--- config.mk ---
export PLATFORM = ihp-sg13g2
export DESIGN_NAME = piano_key_controller
export DESIGN_NICKNAME = d
export VERILOG_FILES = /design/src/rtl/piano_key_controller.sv
export SDC_FILE = /design/constraint.sdc
export NUM_CORES = 1
export LEC_CHECK = 0
export BUFFER_PORTS_ARGS = -buffer_cell sg13g2_buf_1
export CAP_MARGIN = 10
export CORE_MARGIN = 35
export CORE_UTILIZATION = 60
export CTS_CLUSTER_SIZE = 7
export DETAILED_ROUTE_END_ITERATION = 10
export PLACE_DENSITY_LB_ADDON = 0.08
export SETUP_SLACK_MARGIN = 0.3
export SYNTH_ARGS = -nofsm -noshare
export SYNTH_HDL_FRONTEND = slang
export SYNTH_SLANG_ARGS = --single-unit
export TNS_END_PERCENT = 100
--- constraint.sdc ---
create_clock -name clk -period 1.9 [get_ports clk]
set_clock_uncertainty 0.1 [all_clocks]
set_input_delay 0.38 -clock clk [delete_from_list [all_inputs] [get_ports clk]]
set_output_delay 0.38 -clock clk [all_outputs]
set_load 0.05 [all_outputs]
--- src/rtl/piano_key_controller.sv ---
`default_nettype none
// ----------------------------------------------------------------------------
// piano_key_controller: sync/debounce/stretch seven keys for display, and
// arbitrate them to one note sent to the tone generator over req/ack.
// Revision: 1.0
// ----------------------------------------------------------------------------
module piano_key_controller #(
  parameter int DEBOUNCE_CYCLES = 250000,
  parameter int MIN_HOLD_FRAMES = 6
) (
  input  logic       clk,
  input  logic       reset,
  input  logic [6:0] key_in,
  input  logic       frame_start,
  output logic [6:0] note_disp,
  output logic       tone_req,
  output logic [2:0] tone_note,
  output logic       tone_on,
  input  logic       tone_ack
);

  localparam int CW = $clog2(DEBOUNCE_CYCLES + 1);
  localparam int HW = $clog2(MIN_HOLD_FRAMES + 1);
  localparam logic [CW-1:0] c_deb_last  = CW'(DEBOUNCE_CYCLES - 1);
  localparam logic [HW-1:0] c_hold_init = HW'(MIN_HOLD_FRAMES);
  localparam logic [0:0]    c_st_idle   = 1'b0;
  localparam logic [0:0]    c_st_send   = 1'b1;

  logic [6:0]    sync1_q, sync1_d, sync2_q, sync2_d;
  logic [6:0]    deb_q, deb_d, deb_prev_q, deb_prev_d;
  logic [CW-1:0] cnt_q [7];
  logic [CW-1:0] cnt_d [7];
  logic [6:0]    pend_q, pend_d, disp_q, disp_d;
  logic [HW-1:0] hold_q [7];
  logic [HW-1:0] hold_d [7];
  logic [2:0]    cur_q, cur_d;
  logic          tgt_on_q, tgt_on_d;
  logic [0:0]    state_q, state_d;
  logic          req_q, req_d, on_q, on_d, sent_on_q, sent_on_d;
  logic [2:0]    note_q, note_d, sent_note_q, sent_note_d;

  logic [6:0]    deb_rise, deb_fall;
  logic          tgt_change;

  function automatic logic [2:0] lowest(input logic [6:0] v);
    logic [2:0] r;
    r = '0;
    for (int i = 6; i >= 0; i--) begin
      if (v[i]) r = 3'(i);
    end
    return r;
  endfunction

  assign deb_rise   = deb_q & ~deb_prev_q;
  assign deb_fall   = ~deb_q & deb_prev_q;
  assign tgt_change = (tgt_on_q != sent_on_q) || (tgt_on_q && (cur_q != sent_note_q));

  // Any mismatch between synced and debounced level advances the count; a
  // bounce back to the debounced level restarts it.
  always_comb begin
    sync1_d    = key_in;
    sync2_d    = sync1_q;
    deb_d      = deb_q;
    deb_prev_d = deb_q;
    for (int i = 0; i < 7; i++) begin
      cnt_d[i] = '0;
      if (sync2_q[i] != deb_q[i]) begin
        if (cnt_q[i] == c_deb_last) deb_d[i] = sync2_q[i];
        else                        cnt_d[i] = cnt_q[i] + CW'(1);
      end
    end
  end

  always_comb begin
    pend_d = deb_rise | (pend_q & ~{7{frame_start}});
    disp_d = disp_q;
    for (int i = 0; i < 7; i++) begin
      hold_d[i] = hold_q[i];
      if (frame_start) begin
        if (deb_q[i] || pend_q[i]) begin
          disp_d[i] = 1'b1;
          hold_d[i] = c_hold_init;
        end else if (hold_q[i] > HW'(1)) begin
          hold_d[i] = hold_q[i] - HW'(1);
        end else begin
          hold_d[i] = '0;
          disp_d[i] = 1'b0;
        end
      end
    end
  end

  always_comb begin
    cur_d    = cur_q;
    tgt_on_d = tgt_on_q;
    if (|deb_rise) begin
      cur_d    = lowest(deb_rise);
      tgt_on_d = 1'b1;
    end else if (deb_fall[cur_q]) begin
      if (|deb_q) cur_d    = lowest(deb_q);
      else        tgt_on_d = 1'b0;
    end
  end

  always_comb begin
    state_d = state_q;
    if (state_q == c_st_idle) begin
      if (tgt_change) state_d = c_st_send;
    end else begin
      if (tone_ack) state_d = c_st_idle;
    end
  end

  always_comb begin
    req_d       = req_q;
    note_d      = note_q;
    on_d        = on_q;
    sent_note_d = sent_note_q;
    sent_on_d   = sent_on_q;
    if (state_q == c_st_idle) begin
      if (tgt_change) begin
        note_d = cur_q;
        on_d   = tgt_on_q;
        req_d  = 1'b1;
      end
    end else if (tone_ack) begin
      sent_note_d = note_q;
      sent_on_d   = on_q;
      req_d       = 1'b0;
    end
  end

  always_ff @(posedge clk) begin
    if (reset) begin
      sync1_q     <= '0;
      sync2_q     <= '0;
      deb_q       <= '0;
      deb_prev_q  <= '0;
      pend_q      <= '0;
      disp_q      <= '0;
      cur_q       <= '0;
      tgt_on_q    <= 1'b0;
      state_q     <= c_st_idle;
      req_q       <= 1'b0;
      note_q      <= '0;
      on_q        <= 1'b0;
      sent_note_q <= '0;
      sent_on_q   <= 1'b0;
      for (int i = 0; i < 7; i++) begin
        cnt_q[i]  <= '0;
        hold_q[i] <= '0;
      end
    end else begin
      sync1_q     <= sync1_d;
      sync2_q     <= sync2_d;
      deb_q       <= deb_d;
      deb_prev_q  <= deb_prev_d;
      pend_q      <= pend_d;
      disp_q      <= disp_d;
      cur_q       <= cur_d;
      tgt_on_q    <= tgt_on_d;
      state_q     <= state_d;
      req_q       <= req_d;
      note_q      <= note_d;
      on_q        <= on_d;
      sent_note_q <= sent_note_d;
      sent_on_q   <= sent_on_d;
      for (int i = 0; i < 7; i++) begin
        cnt_q[i]  <= cnt_d[i];
        hold_q[i] <= hold_d[i];
      end
    end
  end

  assign note_disp = disp_q;
  assign tone_req  = req_q;
  assign tone_note = note_q;
  assign tone_on   = on_q;

endmodule
`default_nettype wire

==> metrics.yaml <==
outcome:
  status: "complete, no violations"
setup_path:
  r2r_slack_ns: 0.39
  critical_path_required_ns: 1.96
  slowest_stage: "and4_2"
  critPathBufInv: 1
  rr_startpoint: "cnt_q[5][0]"
  worstSetupPathType: "reg2reg"
  end_kind: "flop"
  cp.depth: 7
  worstPathArrival_ns: 1.58
  reg2reg_depth: 7
  r2r_end: "cnt_q[5][17]"
  cpPeakStageDelay_ns: 0.24
  cp_top_family: "simple AND/OR/NAND/NOR gates"
  start_kind: "flop"
  crit_end: "cnt_q[5][17]"
  cp-startpoint: "cnt_q[5][0]"
  cp_max_fo: 6
  crit_chain: "and4_2 -> and4_1 -> nand4_1 -> buf_1 -> nor3_2 -> xnor2_1 -> nor2_1"
cells_and_area:
  drive_gt1_share_pct: 6.46
  fillers: 1261
  regArea_um2: 9940
  final_nets: 1249
  num_antenna_cells: 0
  multi_input_area_um2: 7050
  syn2layout_area_growth_pct: 16.5
clock_network:
  cts_buffers: 38
  postCtsSetupBuffers: 0
  cts_hold_buf: 0
  clkSinkCount: 203
  h-tree-depth: 3
  clock_latency_ns: 0.29
  clock_path_buffers: 3
  cts_tree: "done"
  clk_pin_slew_worst_paths_ns: 0.02
  clock_tree.root_cell: "buf_8"
grt:
  grt_use_metal4_pct: 0.0441
  grtUsageTotal_pct: 5.41
  metal3_usage_pct: 8.43
  grt_pass1_wl_um: 39100
  antenna_found_initial: 0
  grt.busiest_layer: "Metal2"
  grt_pass1_vias: 6729
  grt_overflow: 0
  grt_max_degree: 9
  grtUsagemetal2_pct: 13.7
drt:
  drt-initial-drc-count: 215
  routed_via_density: 5.26
  num_vias: 6513
  wl_per_cell_um: 18.5
  detail-route-antenna-nets: 0
  wirelength_um: 23000
  first_pass_iters: 4
  drc: 0
logic_synthesis:
  syn-cell-area_um2: 17800
  synth-seq-cells: 203
  syn_avg_cell_area_um2: 17.7
  syn_inst: 1005
  synthFlopType: "dfrbpq_1"
  yosys_warnings: 1
  synth.yosys.seq_area_share_pct: 55.8
  ys_types: 31
min_path:
  hold_class: "in2reg"
timing:
  fanout_violations: 0
  finalSetupViolations: 0
  fin_setup_tns_ns: 0
  layout_min_cycle_time_ns: 1.51
  fmax_mhz: 661
  worst_pin_slew_ns: 0.278
  hold_ws_ns: 0.137
  rsz0062_at_grt: "false"
  slew_viol_final: 0
  min_period_over_period_pct: 79.6
  timing.slew.headroom_pct: 88.9
  hold_viol_final: 0
job:
  cap_violations: 0
power:
  total_power_mw: 10.0
  leakage_nw: 603
  vdd_drop_max_mv: 7.16
  powerDensity_nw_per_um2: 482
placement:
  dpl.hpwl_um: 16700
  placement.io_buffers: 22
  gp_congestion: 0.473
floorplan:
  core_um2: 28600
  start_util_pct: 62.3
  fp.dieArea_um2: 58700
  core.rowCount: 44
  ios: 23
  taps: 0
  chipWidth_um: 242
  die_h_um: 242
[power by group]
group	internal (mW)	switching, mW
combinational	0.0321	0.0941
clock	2.79	1.28
sequential	5.81	0.00678
[timing repair]
action	CTS	global route
hold endpoints to repair	0	0
gates resized for setup	0	5
endpoints found under the setup margin	0	9
[cells in the final DEF (no fill, tap or decap)]
| master | n |
|---|---|
| nand2b_1 | 57 |
| inv_1 | 39 |
| nor2b_1 | 33 |
| a22oi_1 | 2 |
| tiehi | 203 |
| and2_2 | 1 |
| and4_2 | 4 |
| nor3_2 | 19 |
| mux2_1 | 5 |
| a21oi_1 | 55 |
| nor2b_2 | 1 |
| nand3_1 | 41 |
| buf_16 | 32 |
| nor2_1 | 145 |
| nand2_1 | 62 |
| buf_8 | 9 |
| o21ai_1 | 35 |
| nor3_1 | 12 |
| and4_1 | 16 |
| nand3b_1 | 2 |
| or3_1 | 1 |
| xor2_1 | 62 |
| nor4_1 | 22 |
| buf_2 | 1 |
| nand4_1 | 10 |
| xnor2_1 | 67 |
| dfrbpq_1 | 203 |
| or2_1 | 9 |
| and2_1 | 21 |
| a221oi_1 | 1 |
| buf_1 | 56 |
| nor2_2 | 13 |
[sequential cells by signal, indices dropped and copies added, names as in the netlist]
register     cells
cnt_q          126
hold_q          21
deb_prev_d       7
deb_prev_q       7
note_disp        7
pend_q           7
sync1_q          7
sync2_q          7
cur_q            3
sent_note_q      3
tone_note        3
sent_on_q        1
state_q          1
tgt_on_q         1
tone_on          1
tone_req         1
[area by class of cell]
cell class | instances | area share [%]
flip-flops and latches | 203 | 47.9
multi-input cells | 696 | 34.0
clock buffers | 41 | 8.02
tie cells | 203 | 7.10
repair buffers | 57 | 2.00
inverters | 39 | 1.02
[per-stage QoR]
step | instances | setup WS (ns) | instance area [um2] | utilization (%)
after floorplan | 1207 | 0.566 | 19300 | -
after global placement | 1198 | 0.370 | 19100 | 66.8
after detailed placement | 1198 | 0.310 | 19100 | 66.8
after CTS | 1239 | 0.368 | 20700 | 72.6
after global routing | 1239 | 0.305 | 20800 | 72.6
final | 1239 | 0.388 | 20800 | 72.6
[cells in the mapped netlist, drive strengths merged, types with 10 or more instances]
library cell / n / area (um2)
nand4: 10 / 109
xnor2: 67 / 973
nor4: 22 / 240
inv: 39 / 212
dfrbpq: 203 / 9940
a21oi: 55 / 499
nor2b: 34 / 312
nor3: 31 / 419
and4: 20 / 290
and2: 22 / 201
nand2: 62 / 450
buf: 66 / 613
xor2: 62 / 900
nor2: 158 / 1190
nand3: 41 / 372
o21ai: 35 / 318
nand2b: 57 / 517
[worst register-to-register path: stages, from the launching register on]
cell and delay, ns:
dfrbpq_1 0.22, and4_2 0.24, and4_1 0.24, nand4_1 0.14, buf_1 0.18, nor3_2 0.10
xnor2_1 0.11, nor2_1 0.05
[how the worst min path moves through the flow]
stage	start	end	cells past startpoint
global placement	sync1_q[3]	sync2_q[3]	1
finish	key_in[3]	sync1_q[3]	2
floorplan	sync1_q[0]	sync2_q[0]	1
global route	key_in[3]	sync1_q[3]	2
detailed placement	sync1_q[1]	sync2_q[1]	1
CTS	key_in[5]	sync1_q[5]	2
[kinds of logic (layout without fill, tap and decap cells)]
| group | Yosys count | count (layout) | synth area share (%) |
|---|---|---|---|
| compound gates | 93 | 93 | 4.79 |
| xor+xnor | 129 | 129 | 10.5 |
| buf+inv | 105 | 137 | 4.63 |
| flops | 203 | 203 | 55.8 |
| mux | 5 | 5 | 0.509 |
| other cells | 1 | 203 | 0.0407 |
| simple gates | 469 | 469 | 23.7 |
[routing by layer]
metal   vias up  wire length, um
Metal5        -                0
Metal4        0              169
Metal3       47             9480
Metal2     2768            13300
Metal1     3698                -
No activity file was read; power rests on OpenSTA's default activity.
